`src/rtl/nonce_rx_pkg.sv`:
```
// Shared types for the nonce receive path: assembler state
// encoding and the default comm clock frequency.
package nonce_rx_pkg;

   localparam int unsigned DEFAULT_COMM_CLK_FREQUENCY = 100_000_000;

   typedef enum logic {
      ASM_IDLE     = 1'b0,
      ASM_ASSEMBLE = 1'b1
   } asm_state_t;

endpackage

```
`src/rtl/nonce_fifo.sv`:
```
// First-word-fall-through word FIFO; a push into a full FIFO is
// accepted only when a pop frees a slot the same cycle.
module nonce_fifo #(
   parameter int WIDTH = 32,
   parameter int DEPTH = 4
) (
   input  logic                     clk,
   input  logic                     reset,
   input  logic                     push,
   input  logic [WIDTH-1:0]         push_data,
   input  logic                     pop_req,
   output logic [WIDTH-1:0]         head,
   output logic                     valid,
   output logic [$clog2(DEPTH):0]   count,
   output logic                     overflow
);

   localparam int AW = $clog2(DEPTH);
   localparam int CW = AW + 1;

   logic [WIDTH-1:0] mem [DEPTH];
   logic [AW-1:0]    wr_ptr;
   logic [AW-1:0]    rd_ptr;
   logic             full;
   logic             pop;
   logic             push_ok;

   assign valid   = (count != '0);
   assign full    = (count == CW'(DEPTH));
   assign pop     = valid & pop_req;
   assign push_ok = push & (~full | pop);
   assign head    = valid ? mem[rd_ptr] : '0;

   always_ff @(posedge clk or posedge reset) begin
      if (reset) begin
         wr_ptr   <= '0;
         rd_ptr   <= '0;
         count    <= '0;
         overflow <= 1'b0;
      end else begin
         overflow <= push & ~push_ok;
         if (push_ok) wr_ptr <= wr_ptr + 1'b1;
         if (pop)     rd_ptr <= rd_ptr + 1'b1;
         unique case ({push_ok, pop})
            2'b10:   count <= count + 1'b1;
            2'b01:   count <= count - 1'b1;
            default: count <= count;
         endcase
      end
   end

   always_ff @(posedge clk) begin
      if (push_ok) mem[wr_ptr] <= push_data;
   end

endmodule

```
`src/rtl/uart_receiver.sv`:
```
// 8N1 UART receiver: mid-bit sampling off a 2-flop synchronised
// line, one-cycle tx_new_byte strobe with tx_byte on a valid stop bit.
module uart_receiver #(
   parameter int COMM_CLK_FREQUENCY = 100_000_000,
   parameter int BAUD_RATE          = 115_200
) (
   input  logic       clk,
   input  logic       rst,
   input  logic       RxD,
   output logic       tx_new_byte,
   output logic [7:0] tx_byte
);

   localparam int DIV = COMM_CLK_FREQUENCY / BAUD_RATE;
   localparam int CW  = $clog2(DIV + 1);

   typedef enum logic [1:0] {
      RX_IDLE, RX_START, RX_DATA, RX_STOP
   } rx_state_t;

   rx_state_t     state;
   logic [1:0]    sync;
   logic [CW-1:0] cnt;
   logic [2:0]    bit_idx;
   logic [7:0]    shreg;
   logic          rxd_s;

   assign rxd_s = sync[1];

   always_ff @(posedge clk or posedge rst) begin
      if (rst) begin
         state       <= RX_IDLE;
         sync        <= 2'b11;
         cnt         <= '0;
         bit_idx     <= '0;
         shreg       <= '0;
         tx_new_byte <= 1'b0;
         tx_byte     <= '0;
      end else begin
         sync        <= {sync[0], RxD};
         tx_new_byte <= 1'b0;
         cnt         <= cnt + 1'b1;
         unique case (state)
            RX_IDLE: begin
               cnt <= '0;
               if (!rxd_s) state <= RX_START;
            end
            RX_START: begin
               // re-check half a bit in to reject glitches
               if (cnt == CW'(DIV / 2 - 1)) begin
                  cnt     <= '0;
                  bit_idx <= '0;
                  state   <= rxd_s ? RX_IDLE : RX_DATA;
               end
            end
            RX_DATA: begin
               if (cnt == CW'(DIV - 1)) begin
                  cnt     <= '0;
                  shreg   <= {rxd_s, shreg[7:1]};
                  bit_idx <= bit_idx + 1'b1;
                  if (bit_idx == 3'd7) state <= RX_STOP;
               end
            end
            RX_STOP: begin
               if (cnt == CW'(DIV - 1)) begin
                  cnt   <= '0;
                  state <= RX_IDLE;
                  if (rxd_s) begin
                     tx_new_byte <= 1'b1;
                     tx_byte     <= shreg;
                  end
               end
            end
            default: state <= RX_IDLE;
         endcase
      end
   end

endmodule

```
`src/rtl/nonce_rx_fifo.sv`:
```
// Assembles UART bytes into WORD_BYTES-wide nonces with an
// inter-byte timeout and queues them in a FWFT FIFO.
module nonce_rx_fifo
   import nonce_rx_pkg::*;
#(
   parameter int COMM_CLK_FREQUENCY = DEFAULT_COMM_CLK_FREQUENCY,
   parameter int WORD_BYTES         = 4,
   parameter int MSB_FIRST          = 1,
   parameter int FIFO_DEPTH         = 4,
   parameter int TIMEOUT_CYCLES     = 100_000
) (
   input  logic                          clk,
   input  logic                          reset,
   input  logic                          RxD,
   output logic [8*WORD_BYTES-1:0]       nonce,
   output logic                          new_nonce,
   input  logic                          nonce_ack,
   output logic [$clog2(FIFO_DEPTH):0]   fifo_count,
   output logic                          overflow,
   output logic                          frame_timeout
);

   localparam int W   = 8 * WORD_BYTES;
   localparam int BCW = (WORD_BYTES > 1) ? $clog2(WORD_BYTES) : 1;
   localparam int TCW = $clog2(TIMEOUT_CYCLES + 1);

   logic           rx_new;
   logic [7:0]     rx_byte;
   logic           rx_strobe;
   asm_state_t     state;
   logic [BCW-1:0] byte_cnt;
   logic [TCW-1:0] idle_cnt;
   logic [W-1:0]   asm_word;
   logic           last_byte;
   logic           timeout_hit;

   uart_receiver #(
      .COMM_CLK_FREQUENCY(COMM_CLK_FREQUENCY)
   ) u_rx (
      .clk        (clk),
      .rst        (reset),
      .RxD        (RxD),
      .tx_new_byte(rx_new),
      .tx_byte    (rx_byte)
   );

   assign rx_strobe   = rx_new & ~reset;
   assign last_byte   = rx_strobe &&
                        (byte_cnt == BCW'(WORD_BYTES - 1));
   assign timeout_hit = (state == ASM_ASSEMBLE) && !rx_strobe &&
                        (idle_cnt == TCW'(TIMEOUT_CYCLES - 1));

   generate
      if (WORD_BYTES == 1) begin : g_one
         assign asm_word = rx_byte;
      end else begin : g_multi
         logic [W-9:0] shreg;
         if (MSB_FIRST != 0) begin : g_msb
            assign asm_word = {shreg, rx_byte};
         end else begin : g_lsb
            assign asm_word = {rx_byte, shreg};
         end
         // stale bytes of a dropped word are shifted out by the next one
         always_ff @(posedge clk or posedge reset) begin
            if (reset)
               shreg <= '0;
            else if (rx_strobe)
               shreg <= (MSB_FIRST != 0) ? asm_word[W-9:0]
                                         : asm_word[W-1:8];
         end
      end
   endgenerate

   always_ff @(posedge clk or posedge reset) begin
      if (reset) begin
         state         <= ASM_IDLE;
         byte_cnt      <= '0;
         idle_cnt      <= '0;
         frame_timeout <= 1'b0;
      end else begin
         frame_timeout <= timeout_hit;
         if (rx_strobe) begin
            idle_cnt <= '0;
            if (last_byte) begin
               state    <= ASM_IDLE;
               byte_cnt <= '0;
            end else begin
               state    <= ASM_ASSEMBLE;
               byte_cnt <= byte_cnt + 1'b1;
            end
         end else if (timeout_hit) begin
            state    <= ASM_IDLE;
            byte_cnt <= '0;
            idle_cnt <= '0;
         end else if (state == ASM_ASSEMBLE) begin
            idle_cnt <= idle_cnt + 1'b1;
         end
      end
   end

   nonce_fifo #(
      .WIDTH(W),
      .DEPTH(FIFO_DEPTH)
   ) u_fifo (
      .clk      (clk),
      .reset    (reset),
      .push     (last_byte),
      .push_data(asm_word),
      .pop_req  (nonce_ack),
      .head     (nonce),
      .valid    (new_nonce),
      .count    (fifo_count),
      .overflow (overflow)
   );

endmodule

```
`config.mk`:
```
export PLATFORM = ihp-sg13g2
export DESIGN_NAME = nonce_rx_fifo
export DESIGN_NICKNAME = d
export VERILOG_FILES = /design/src/rtl/nonce_rx_pkg.sv /design/src/rtl/nonce_fifo.sv /design/src/rtl/uart_receiver.sv /design/src/rtl/nonce_rx_fifo.sv
export SDC_FILE = /design/constraint.sdc
export NUM_CORES = 1
export LEC_CHECK = 0
export ABC_CLOCK_PERIOD_IN_PS = 5480
export BUFFER_PORTS_ARGS = -buffer_cell sg13g2_buf_2
export CAP_MARGIN = 15
export CORE_UTILIZATION = 54
export DETAILED_ROUTE_END_ITERATION = 8
export HOLD_SLACK_MARGIN = 0.08
export PLACE_DENSITY_LB_ADDON = 0.25
export SYNTH_ARGS = -nofsm -noshare
export SYNTH_HDL_FRONTEND = slang
export SYNTH_SLANG_ARGS = --single-unit
```
`constraint.sdc`:
```
create_clock -name clk -period 5.48 [get_ports clk]
set_input_delay 0.548 -clock clk [delete_from_list [all_inputs] [get_ports clk]]
set_output_delay 0.548 -clock clk [all_outputs]
set_load 0.02 [all_outputs]
```
## Word-level counts from Yosys, hierarchy flattened

Memories as Yosys holds them, arrays and structs flattened.
Cells that the tools add are included.

| cells by class | value |
|---|---|
| $add $sub $neg | 8 |
| eq/ne operators | 16 |
| multiplexer cells | 29 |
| bitwise logic cells | 8 |
| reductions and logical operators | 15 |

Operators by type and width:

| operator | count |
|---|---|
| 2-to-1 mux 17 bit | 3 |
| 2-to-1 mux 32 bit | 1 |
| one-hot mux 10 bit (3 select lines) | 1 |
| 2-to-1 mux 10 bit | 2 |
| 2-to-1 mux 2 bit | 9 |
| adder 17 x 1 -> 17 bit, second input constant | 1 |
| == test 17 bit, second input constant | 1 |
| one-hot mux 3 bit (2 select lines) | 2 |
| adder 10 x 1 -> 10 bit, second input constant | 1 |
| == test 10 bit, second input constant | 1 |
| == test 10 x 9 -> 1 bit, second input constant | 1 |
| == test 2 bit, second input constant | 4 |
| 2-to-1 mux 1 bit | 8 |
| != test 2 x 1 -> 1 bit, second input constant | 4 |
| one-hot mux 2 bit (4 select lines) | 1 |
| adder 2 x 1 -> 2 bit, second input constant | 3 |
| adder 3 x 1 -> 3 bit, second input constant | 2 |
| == test 3 bit, second input constant | 2 |
| 2-to-1 mux 3 bit | 2 |
| AND reduction 3 bit | 2 |
| nonzero test 2 bit | 3 |
| nonzero test 3 bit | 2 |
| AND reduction 5 bit | 1 |
| bitwise AND 1 bit | 4 |
| 10 further kinds | 15 |

| word-level totals | value |
|---|---|
| register bits | 87 |
| bits in writable memories | 128 |
| input port bits | 4 |
| output and inout port bits | 38 |
| logic and storage cells | 93 |
| memories kept | 1 |

Memories:

| memory | depth | width | rd ports | clocked after memory_dff | write ports | RTL line | source |
|---|---|---|---|---|---|---|---|
| u_fifo.mem | 4 | 32 | 1 | 0 | 1 | nonce_fifo.sv:21 | `logic [WIDTH-1:0] mem [DEPTH];` |

## Logic depth before layout (Yosys ltp)

Gate-level depths: netlist of run 1.

| depth | value |
|---|---|
| word-level depth | 7 |
| depth in mapped cells | 9 |
| depth with buffers taken out | 5 |

## By module

Synthesis of run 1 repeated with hierarchy kept, for this count alone.

| unflattened totals | value |
|---|---|
| cell total of the unflattened synthesis | 706 |
| area, all modules | 18127.5 µm² |

By module, submodules not included:

| module | times used | cells an instance | area each (µm²) | sequential area each (µm²) |
|---|---|---|---|---|
| nonce_fifo | 1 | 402 | 11768.2 | 6662.5 |
| nonce_rx_fifo | 1 | 172 | 3605.2 | 2204.5 |
| uart_receiver | 1 | 132 | 2754.1 | 1665.6 |

## Worst setup path before layout of run 1

Ideal clock, no wire load.

| timing | value |
|---|---|
| path kind | input to register |
| from | input port reset |
| to | memory u_fifo.mem[0][10] |
| library setup time | 0.122 ns |
| arrival time | 1.498 ns |
| data required time | 5.358 ns |
| path slack | 3.860 ns |
| stages on the path | 9 |
| buffers on the path | 4 |
| cells stage by stage | nand2b_2 -> buf_8 -> or2_1 -> buf_4 -> nor3_2 -> nor2b_2 -> buf_8 -> buf_16 -> mux2_1 |

| on the way | value |
|---|---|
| longest elaborated chain between the ends | 6 |

RTL lines:

| element | RTL line | source |
|---|---|---|
| from (decl) | nonce_rx_fifo.sv:13 | `input logic reset,` |
| inverter 1 bit | nonce_rx_fifo.sv:47 | `assign rx_strobe = rx_new & ~reset;` |
| bitwise AND 1 bit | nonce_rx_fifo.sv:47 |  |
| logical AND 1 bit | nonce_rx_fifo.sv:48 | `assign last_byte = rx_strobe &&` |
| bitwise AND 1 bit | nonce_fifo.sv:31 | `assign push_ok = push & (~full \| pop);` |
| 2-to-1 mux 1 bit | nonce_fifo.sv:53 | `if (push_ok) mem[wr_ptr] <= push_data;` |
| 2-to-1 mux 1 bit (not written as such) | nonce_fifo.sv:53 |  |
| to (decl) | nonce_fifo.sv:21 |  |

Every way passes these cells.

## Final worst setup path of run 1

| timing | value |
|---|---|
| from | register u_fifo.rd_ptr[0] |
| to | output port nonce[5] |

| on the way | value |
|---|---|
| longest elaborated chain between the ends | 2 |

RTL lines:

| element | RTL line | source |
|---|---|---|
| from (decl) | nonce_fifo.sv:23 | `logic [AW-1:0] rd_ptr;` |
| from (signal assigned) | nonce_fifo.sv:43 | `if (pop) rd_ptr <= rd_ptr + 1'b1;` |
| memory read (4 x 32 bit) | n/a |  |
| 2-to-1 mux 32 bit | nonce_fifo.sv:32 | `assign head = valid ? mem[rd_ptr] : '0;` |
| to (decl) | nonce_rx_fifo.sv:15 | `output logic [8*WORD_BYTES-1:0] nonce,` |

Every way passes these cells.

==> results.cfg, run 1 <==
[placement]
place_congestion = 0.4715
post-dp-hpwl_mm = 19.51
preCtsSetupSlack_ns = 3.010
portBuffers = 41

[setup_path]
path_buf_inv = 3
startpoint_type = flip-flop
crit_path_top_delay_cell = buf_1
worstSetupPathType = flip-flop to output pin
crit_family = buffers and inverters
path_cells = buf_1 -> buf_1 -> mux4_1 -> and2_1 -> buf_2
cp.required_ns = 4.93
cp_max_fo = 8
worst_path_most_repeated_cell = buf_1
arrival_ns = 1.94
slowest_delay_ns = 0.41
end_kind = output pin

[floorplanning]
die_h_um = 216.3
tap_cells = 0
die_x_um = 216.3
start_util_pct = 55.18
die_area_um2 = 46770
rows = 47
fp.coreArea_um2 = 32150
io_pins = 42

[sta]
relSlewSlack_pct = 72.75
drv_fanout = 0
worstMarginPinSlew_ns = 0.6832
final-setup-viol-count = 0
rsz0062_at_grt = no
setup_tns_ns = 0
timing.final.ws_setup_ns = 2.989
hold_viol_final = 0
skew_ns = 0.004676
fin_crit_sh_pct = 45.46
whs_ns = 0.1974
min_period_ns = 2.491
drv_slew = 0
max_freq_mhz = 401.4

[drt]
firstDrtPassIters = 4
drt_iter0_drc = 226
via_per_inst = 6.215
wire_per_inst_um = 29.48
routed_wl_mm = 26.68
ant_nets = 0
vias = 5625
drc = 0

[pwr]
peakVddDrop_v = 0.003417
power_mw = 3.779
powerDensity_nw_per_um2 = 187.7
leakage_nw = 897.7

[synth]
netlist_instances = 703
ys.flop_type = dfrbpq_1
yosys_warnings = 1
synth_seq_cells = 215
synthTopCellsByArea = dfrbpq_1, mux2_1, mux4_1, and2_1, xnor2_1
ys_types = 36
yosysSeqAreaShare_pct = 59.37
synth_top_area_share_pct = 59.37
yosys.area.top_type = dfrbpq_1
avgSynthCellArea_um2 = 25.24
synth_area_um2 = 17740

[final_layout]
diodes = 0
layout.nets = 909
drive_above_1_share_pct = 9.061
area_growth_pct = 13.50

[clock_network]
cts_buffers = 32
root_buffer = buf_8
cts_resized = 0
clk_path_buf_depth = 3
cts_num_sinks = 215
holdBufCountCts = 0
clk_latency_ns = 0.30
cts_tree = done
htree_levels = 2
cts.clk_slew.worst_paths_ns = 0.03
cts_setup_buffers = 0

[flow_run]
drv_cap = 0

[global_route]
grt_pass1_vias = 6146
grt_max_degree = 9
grt_pass1_wl_mm = 43.19
grtUsageTotal_pct = 7.622
antenna_found_initial = 0
grt_overflow = 0

[status]
status = complete, no violations

[hold_path]
hold_class = flip-flop to flip-flop
## registers in the layout, summed over array words and instances (netlist names)
| signal | flops |
|---|---|
| u_rx.state | 2 |
| frame_timeout | 1 |
| u_fifo.rd_ptr | 2 |
| u_rx.shreg | 8 |
| u_fifo.overflow | 1 |
| u_fifo.count | 3 |
| u_rx.cnt | 10 |
| state | 1 |
| u_rx.tx_new_byte | 1 |
| u_rx.tx_byte | 8 |
| u_rx.sync | 2 |
| g_multi.shreg | 24 |
| u_fifo.mem | 128 |
| u_rx.bit_idx | 3 |
| idle_cnt | 17 |
| u_fifo.wr_ptr | 2 |
| byte_cnt | 2 |
## through the flow
| step | cell area (um2) | cells | utilization, % |
|---|---|---|---|
| global route | 20140 | 905 | 62.63 |
| CTS | 20140 | 905 | 62.63 |
| floorplan | 18660 | 830 | - |
| detailed placement | 18740 | 871 | 58.30 |
| global placement | 18740 | 871 | 58.30 |
| finish | 20140 | 905 | 62.63 |
## cell usage in the layout (no fill, tap or decap), drive strengths merged, types with 8 or more instances in the layout
| master | count |
|---|---|
| nor2 | 34 |
| nand3 | 9 |
| nand4 | 11 |
| dfrbpq | 215 |
| a21oi | 15 |
| nor3 | 18 |
| nand2 | 20 |
| inv | 19 |
| buf | 125 |
| xor2 | 9 |
| nand2b | 8 |
| mux2 | 168 |
| and2 | 38 |
| tiehi | 128 |
| mux4 | 32 |
| xnor2 | 18 |
## worst reg2reg max path, delay by kind of cell, from the launching register on
kind | cells | stage delay (ns)
buffers and inverters | 4 | 0.99
DFF | 1 | 0.21
muxes | 1 | 0.23
and+or+nand+nor | 3 | 0.49
## path summary, 6_finish.rpt
kind / from / to / slack [ns] / cells after the start
max: u_fifo.rd_ptr[0] / nonce[5] / 2.99 / 5
min: u_rx.sync[0] / u_rx.sync[1] / 0.20 / 0
max reg2reg: u_fifo.count[1] / u_fifo.mem[1][17] / 3.44 / 8
min reg2reg: u_rx.sync[0] / u_rx.sync[1] / 0.20 / 0
max in group asynchronous: reset / g_multi.shreg[17] / 4.12 / 5
min in group asynchronous: reset / idle_cnt[7] / 0.56 / 2
## cells in the mapped netlist (6+ instances only)
master    instances
xnor2_1          18
nor4_1            6
nand4_1          11
nand2_1          19
nand2b_1          7
and2_1           38
mux4_1           32
xor2_1            9
buf_8             8
o21ai_1           7
mux2_1          168
nor3_1           16
buf_2            10
dfrbpq_1        215
buf_1            26
a21oi_1          15
nand3_1           9
nor2_1           32
inv_1            18
## power breakdown
part	total (mW)	internal, mW	switching [mW]
registers	2.17	2.14	0.0250
clock network	1.24	0.805	0.433
logic	0.374	0.263	0.111
## kinds of logic (layout without fill, tap and decap cells)
family                 Yosys count  after routing  share of synthesized area [%]
multiplexers                   200            200                          24.05
flip-flops                     215            215                          59.37
XOR/XNOR                        27             27                          2.209
AO/OA/AOI/OAI                   28             28                          1.575
AND/OR/NAND/NOR                163            163                          8.468
other                            1            128                        0.04091
buffers and inverters           69            144                          4.285
## layer usage
metal	global-route usage, %	wire, um	up-vias
Metal5	0	0	-
Metal4	0	345	0
Metal3	11.38	11240	68
Metal2	20.06	15090	2591
Metal1	-	-	2966
## cell type report
| class | instances | area (um2) |
|---|---|---|
| Multi-Input combinational cell | 418 | 6441 |
| Inverter | 18 | 97.98 |
| Sequential cell | 215 | 10530 |
| Timing Repair Buffer | 92 | 742.1 |
| Clock buffer | 33 | 1388 |
| Clock inverter | 1 | 5.443 |
| Fill cell | 1428 | 12010 |
| Tie cell | 128 | 929.0 |
Note: power is estimated with default switching activity, not from simulation.
==> run 2, diff against run 1 <==
--- a/config.mk
+++ b/config.mk
@@ -5,7 +5,8 @@
 export SDC_FILE = /design/constraint.sdc
 export NUM_CORES = 1
 export LEC_CHECK = 0
-export ABC_CLOCK_PERIOD_IN_PS = 5480
+export ABC_AREA = 1
+export ABC_CLOCK_PERIOD_IN_PS = 2050
 export BUFFER_PORTS_ARGS = -buffer_cell sg13g2_buf_2
 export CAP_MARGIN = 15
 export CORE_UTILIZATION = 54
==> constraint.sdc (replaced) <==
create_clock -name clk -period 2.05 [get_ports clk]
set_input_delay 0.205 -clock clk [delete_from_list [all_inputs] [get_ports clk]]
set_output_delay 0.205 -clock clk [all_outputs]
set_load 0.02 [all_outputs]
==> run 2 against run 1 <==
Against the previous run: total power increased to 3.0 times the previous value; highest routed layer unchanged; sequential share of layout area decreased by 1.8 points; setup slack lost 2.7 ns; sequential power grew to 2.7 times the previous value; clock skew grew 0.0050 ns; largest cell class unchanged; register-to-register slack got worse by 3.0 ns; non-clock buffer count is 59 higher; die area rose by 1.2%; critical path depth increased by 3; worst hold slack lost 0.049 ns; first-iteration DRC count increased by 35%.
==> results.cfg, run 2 <==
[synth]
ys_types = 32
synth.most_common_cell = dfrbpq_1
avgSynthCellArea_um2 = 16.43
synth_seq_cells = 215
yosys_warnings = 1
synth_area_um2 = 17990
yosys.area.top_type = dfrbpq_1
ys_top_cells_by_count = dfrbpq_1, nand2_1, o21ai_1
yosysSeqAreaShare_pct = 58.56
netlist_instances = 1095
synth_top_area_share_pct = 58.56
synthTopCellsByArea = dfrbpq_1, o21ai_1, nand2_1, a21oi_1, nand2b_1
ys.flop_type = dfrbpq_1

[global_route]
grt_overflow = 0
antenna_found_initial = 0
grt_max_degree = 9
grt_pass1_vias = 7716
grtUsageTotal_pct = 8.150
grt_pass1_wl_mm = 47.30

[drt]
firstDrtPassIters = 4
ant_nets = 0
vias = 7597
drc = 0
routed_wl_mm = 29.19
wire_per_inst_um = 21.73
drt_iter0_drc = 305
via_per_inst = 5.657

[clock_network]
root_buffer = buf_8
clk_latency_ns = 0.30
cts_resized = 0
htree_levels = 2
cts_num_sinks = 215
cts.clk_slew.worst_paths_ns = 0.03
cts_tree = done
clk_path_buf_depth = 3
cts_buffers = 32

[sta]
relSlewSlack_pct = 88.40
min_period_ns = 1.759
drv_fanout = 0
rsz0062_at_grt = no
whs_ns = 0.1488
max_freq_mhz = 568.5
drv_slew = 0
setup_tns_ns = 0
worstMarginPinSlew_ns = 0.2908
timing.final.ws_setup_ns = 0.2910
skew_ns = 0.009715
fin_crit_sh_pct = 85.80
final-setup-viol-count = 0
hold_viol_final = 0

[final_layout]
n_fill_cell = 1611
layout.nets = 1347
largest_registers = u_fifo.mem: 128 flops, g_multi.shreg: 24 flops, idle_cnt: 17 flops
post-route-util_pct = 64.49
drive_above_1_share_pct = 7.446
largest_reg_flops = 128
final_common_cell = dfrbpq_1
diodes = 0
area_growth_pct = 15.89
top_register = u_fifo.mem
final_cell_mix = dfrbpq_1, nand2_1, o21ai_1

[setup_path]
startpoint_type = flip-flop
arrival_ns = 1.55
r2r_start = u_rx.tx_new_byte
worstSetupPathType = flip-flop to output pin
r2r-end = u_fifo.mem[0][6]
r2r_slack_ns = 0.49
cp.required_ns = 1.85
worst-r2r-cell-count = 10
crit_start = u_fifo.count[0]
cp-endpoint = nonce[15]
end_kind = output pin
cp_max_fo = 8

[flow_run]
drv_cap = 0

[floorplanning]
fp.coreArea_um2 = 32320
start_util_pct = 55.65
io_pins = 42
rows = 47
die_x_um = 217.5
die_h_um = 217.5
tap_cells = 0
die_area_um2 = 47310

[pwr]
power_mw = 11.16
powerDensity_nw_per_um2 = 535.5
peakVddDrop_v = 0.01311
leakage_nw = 833.4

[status]
status = complete, no violations

[placement]
portBuffers = 41
place_congestion = 0.4645
preCtsSetupSlack_ns = 0.3065
post-dp-hpwl_mm = 22.04

[hold_path]
hold_class = primary input to asynchronous set/reset pin
## run 2: cell count changes after synthesis, sizes merged, moves of 9 or more
cell,delta
nand2b,+60
and2,-37
buf,+13
mux2,-161
nand2,+188
xnor2,-11
nor3,+9
nand3,+31
o21ai,+192
mux4,-32
a21oi,+65
inv,+94
## run 2: per-stage QoR
step / instances / cell area, um2
after floorplan: 1222 / 18910
after detailed placement: 1308 / 19430
after CTS: 1343 / 20840
final: 1343 / 20840
after global placement: 1308 / 19430
after global routing: 1343 / 20840
## run 2: cells by family after synthesis
logic type | count (synthesis) | synth area share [%]
simple gates | 402 | 18.32
compound gates | 285 | 14.46
flops | 215 | 58.56
buf+inv | 176 | 7.193
xor+xnor | 9 | 0.7263
mux | 7 | 0.7061
other cells | 1 | 0.04035
## run 2: worst min path at each step
stage,startpoint,endpoint,depth (start not counted)
floorplan,u_rx.sync[0],u_rx.sync[1],0
detailed placement,u_rx.sync[0],u_rx.sync[1],0
finish,reset,u_rx.shreg[6],2
CTS,reset,u_rx.shreg[6],2
global route,reset,u_rx.shreg[6],2
global placement,u_rx.sync[0],u_rx.sync[1],0
## run 2: per-layer routing
layer	up-vias	wire [um]	part of all wire, %	GRT usage, %
Metal3	107	12460	43	12.52
Metal2	3374	16290	56	21.01
Metal1	4116	-	-	-
Metal5	-	0	0	0
Metal4	0	447	1.5	0
## run 2: critical path, cell delays in order, from the launching register on
cell	delay (ns)
dfrbpq_1	0.20
nor2_1	0.12
inv_1	0.06
nor2_1	0.09
buf_1	0.20
buf_4	0.18
buf_1	0.19
a21oi_1	0.08
buf_2	0.11
## run 2: cell type report
cell class                      instances  area (um2)  share of cell area, %
Clock buffer                           33        1388                  6.659
Timing Repair Buffer                  151        1217                  5.841
Clock inverter                          1       5.443                0.02611
Inverter                              112       618.7                  2.968
Sequential cell                       215       10530                  50.53
Multi-Input combinational cell        703        6153                  29.52
Tie cell                              128       929.0                  4.457
## run 2: timing repair
action,in CTS,in global routing
setup endpoints to repair,0,0
setup buffers,0,0
hold buffers,1,0
endpoints found under the hold margin,1,0
## run 2: where the power goes
part	internal, mW	switching [mW]
clock network	2.15	1.15
registers	5.79	0.0644
logic	0.698	1.31
==> run 3, diff against run 2 <==
--- a/config.mk
+++ b/config.mk
@@ -6,7 +6,7 @@
 export NUM_CORES = 1
 export LEC_CHECK = 0
 export ABC_AREA = 1
-export ABC_CLOCK_PERIOD_IN_PS = 2050
+export ABC_CLOCK_PERIOD_IN_PS = 1890
 export BUFFER_PORTS_ARGS = -buffer_cell sg13g2_buf_2
 export CAP_MARGIN = 15
 export CORE_UTILIZATION = 54
==> constraint.sdc (replaced) <==
create_clock -name clk -period 1.89 [get_ports clk]
set_input_delay 0.189 -clock clk [delete_from_list [all_inputs] [get_ports clk]]
set_output_delay 0.189 -clock clk [all_outputs]
set_load 0.02 [all_outputs]
==> run 3 against run 2 <==
Against the previous run: worst hold slack worse by 0.018 ns; clock skew up 0.0011 ns; die area did not move; critical path depth down 1; clock power up 9.4%; non-clock buffer count is the same; sequential share of layout area is 0.11 points lower; total power rose by 9.3%; highest routed layer unchanged.
==> results.cfg, run 3 (synthesis results as in run 2) <==
[floorplanning]
start_util_pct = 55.65
die_x_um = 217.5
fp.coreArea_um2 = 32320
io_pins = 42
rows = 47
die_h_um = 217.5
tap_cells = 0
die_area_um2 = 47310

[final_layout]
final_cell_mix = dfrbpq_1, nand2_1, o21ai_1
n_fill_cell = 1608
largest_registers = u_fifo.mem: 128 flops, g_multi.shreg: 24 flops, idle_cnt: 17 flops
final_common_cell = dfrbpq_1
final_area_um2 = 20890
area_growth_pct = 16.14
layout.nets = 1347
largest_reg_flops = 128
drive_above_1_share_pct = 8.116
diodes = 0
top_register = u_fifo.mem

[sta]
drv_slew = 0
max_freq_mhz = 576.2
min_period_ns = 1.736
drv_fanout = 0
setup_tns_ns = 0
rsz0062_at_grt = no
fin_crit_sh_pct = 91.83
final-setup-viol-count = 0
hold_viol_final = 0
worstMarginPinSlew_ns = 0.2746
relSlewSlack_pct = 89.05
skew_ns = 0.01083

[pwr]
p_int_mw = 9.417
p_switching_mw = 2.785
swShare_pct = 22.82
comb_power_share_pct = 18.3
p_clk_share_pct = 29.6
powerDensity_nw_per_um2 = 584.2
leakage_nw = 829.5
power_frac_seq_pct = 52.2
peakVddDrop_v = 0.008666

[setup_path]
end_kind = output pin
arrival_ns = 1.55
crit_path_top_delay_cell = dfrbpq_1
crit_family = buffers and inverters
startpoint_type = flip-flop
worst_path_most_repeated_cell = buf_2
path_cells = buf_2 -> buf_1 -> buf_2 -> nand2b_1 -> nand3_1 -> a21oi_1 -> buf_2
slowest_delay_ns = 0.30
cp_max_fo = 8
cp.required_ns = 1.70
path_buf_inv = 4
worstSetupPathType = flip-flop to output pin

[hold_path]
hold_class = primary input to flip-flop

[drt]
ant_nets = 0
firstDrtPassIters = 4
wire_per_inst_um = 22.14
drt_iter0_drc = 355
via_per_inst = 5.698
vias = 7653
drc = 0
routed_wl_mm = 29.73

[clock_network]
cts_tree = done
htree_levels = 2
clk_latency_ns = 0.31
clk_path_buf_depth = 3
cts.clk_slew.worst_paths_ns = 0.03
cts_num_sinks = 215
root_buffer = buf_8
cts_setup_buffers = 0
cts_buffers = 32

[global_route]
antenna_found_initial = 0
grtUsageTotal_pct = 8.289
grt_overflow = 0
grt_max_degree = 9
grt_pass1_vias = 7758
grt_pass1_wl_mm = 47.98

[flow_run]
drv_cap = 0

[placement]
place_congestion = 0.4714
post-dp-hpwl_mm = 21.65
portBuffers = 41
dpl_cell_area_um2 = 19470

[status]
status = complete, no violations
run 3: path summary, 6_finish.rpt:
kind / to / cells after the start / startpoint / slack (ns)
max in group asynchronous: g_multi.shreg[2] / 6 / reset / 0.86
hold / removal: u_fifo.overflow / 4 / nonce_ack / 0.13
setup reg to reg: u_fifo.mem[1][19] / 11 / u_rx.tx_new_byte / 0.27
setup / recovery: nonce[7] / 7 / u_fifo.rd_ptr[0] / 0.15
hold reg to reg: u_rx.sync[1] / 0 / u_rx.sync[0] / 0.20
min in group asynchronous: idle_cnt[7] / 3 / reset / 0.30
run 3: area by class of cell:
cell class | instances | area, um2 | area share [%]
tie | 128 | 929.0 | 4.447
inverter | 112 | 624.2 | 2.988
sequential | 215 | 10530 | 50.42
clock inverter | 1 | 5.443 | 0.02606
multi-input combinational | 703 | 6153 | 29.45
timing repair buffer | 151 | 1257 | 6.019
clock buffer | 33 | 1388 | 6.645
run 3: per-stage QoR:
stage / setup slack, ns / std cells / power (mW) / utilization, % / hold slack (ns)
floorplan: 0.3136 / 1222 / 7.783 / - / 0.1836
global placement: 0.2334 / 1308 / 8.613 / 60.25 / 0.1842
detailed placement: 0.1770 / 1308 / 8.635 / 60.25 / 0.1922
CTS: 0.01243 / 1343 / 12.25 / 64.62 / 0.1210
global route: 0.001513 / 1343 / 12.63 / 64.63 / 0.1273
finish: 0.1544 / 1343 / 12.20 / 64.63 / 0.1306
run 3: worst reg2reg max path: cells and delay by family, from the launching register on:
kind                   cells  stage delay, ns
DFF                        1            0.19
buffers and inverters      3            0.37
and+or+nand+nor            7            0.87
AOI/OAI and AO/OA          1            0.06
run 3: power by group through the flow:
| stage | Sequential (mW) | Clock [mW] | Combinational (mW) |
|---|---|---|---|
| final | 6.36 | 3.61 | 2.23 |
| after global routing | 6.38 | 3.79 | 2.46 |
| after CTS | 6.36 | 3.64 | 2.25 |
| after detailed placement | 6.42 | 0 | 2.22 |
| after global placement | 6.41 | 0 | 2.20 |
| after floorplan | 6.39 | 0 | 1.40 |
run 3: timing repair:
item                       in CTS  in global routing
hold endpoints to repair        1                  0
gates resized for setup         0                  3
setup endpoints to repair       0                 10
hold buffers                    1                  0
run 3: per-layer routing:
layer / vias up / wire length (um) / GRT usage [%]
Metal1: 4125 / - / -
Metal2: 3434 / 16870 / 21.67
Metal3: 94 / 12360 / 12.45
Metal4: 0 / 500 / 0.06512
Metal5: - / 0 / 0
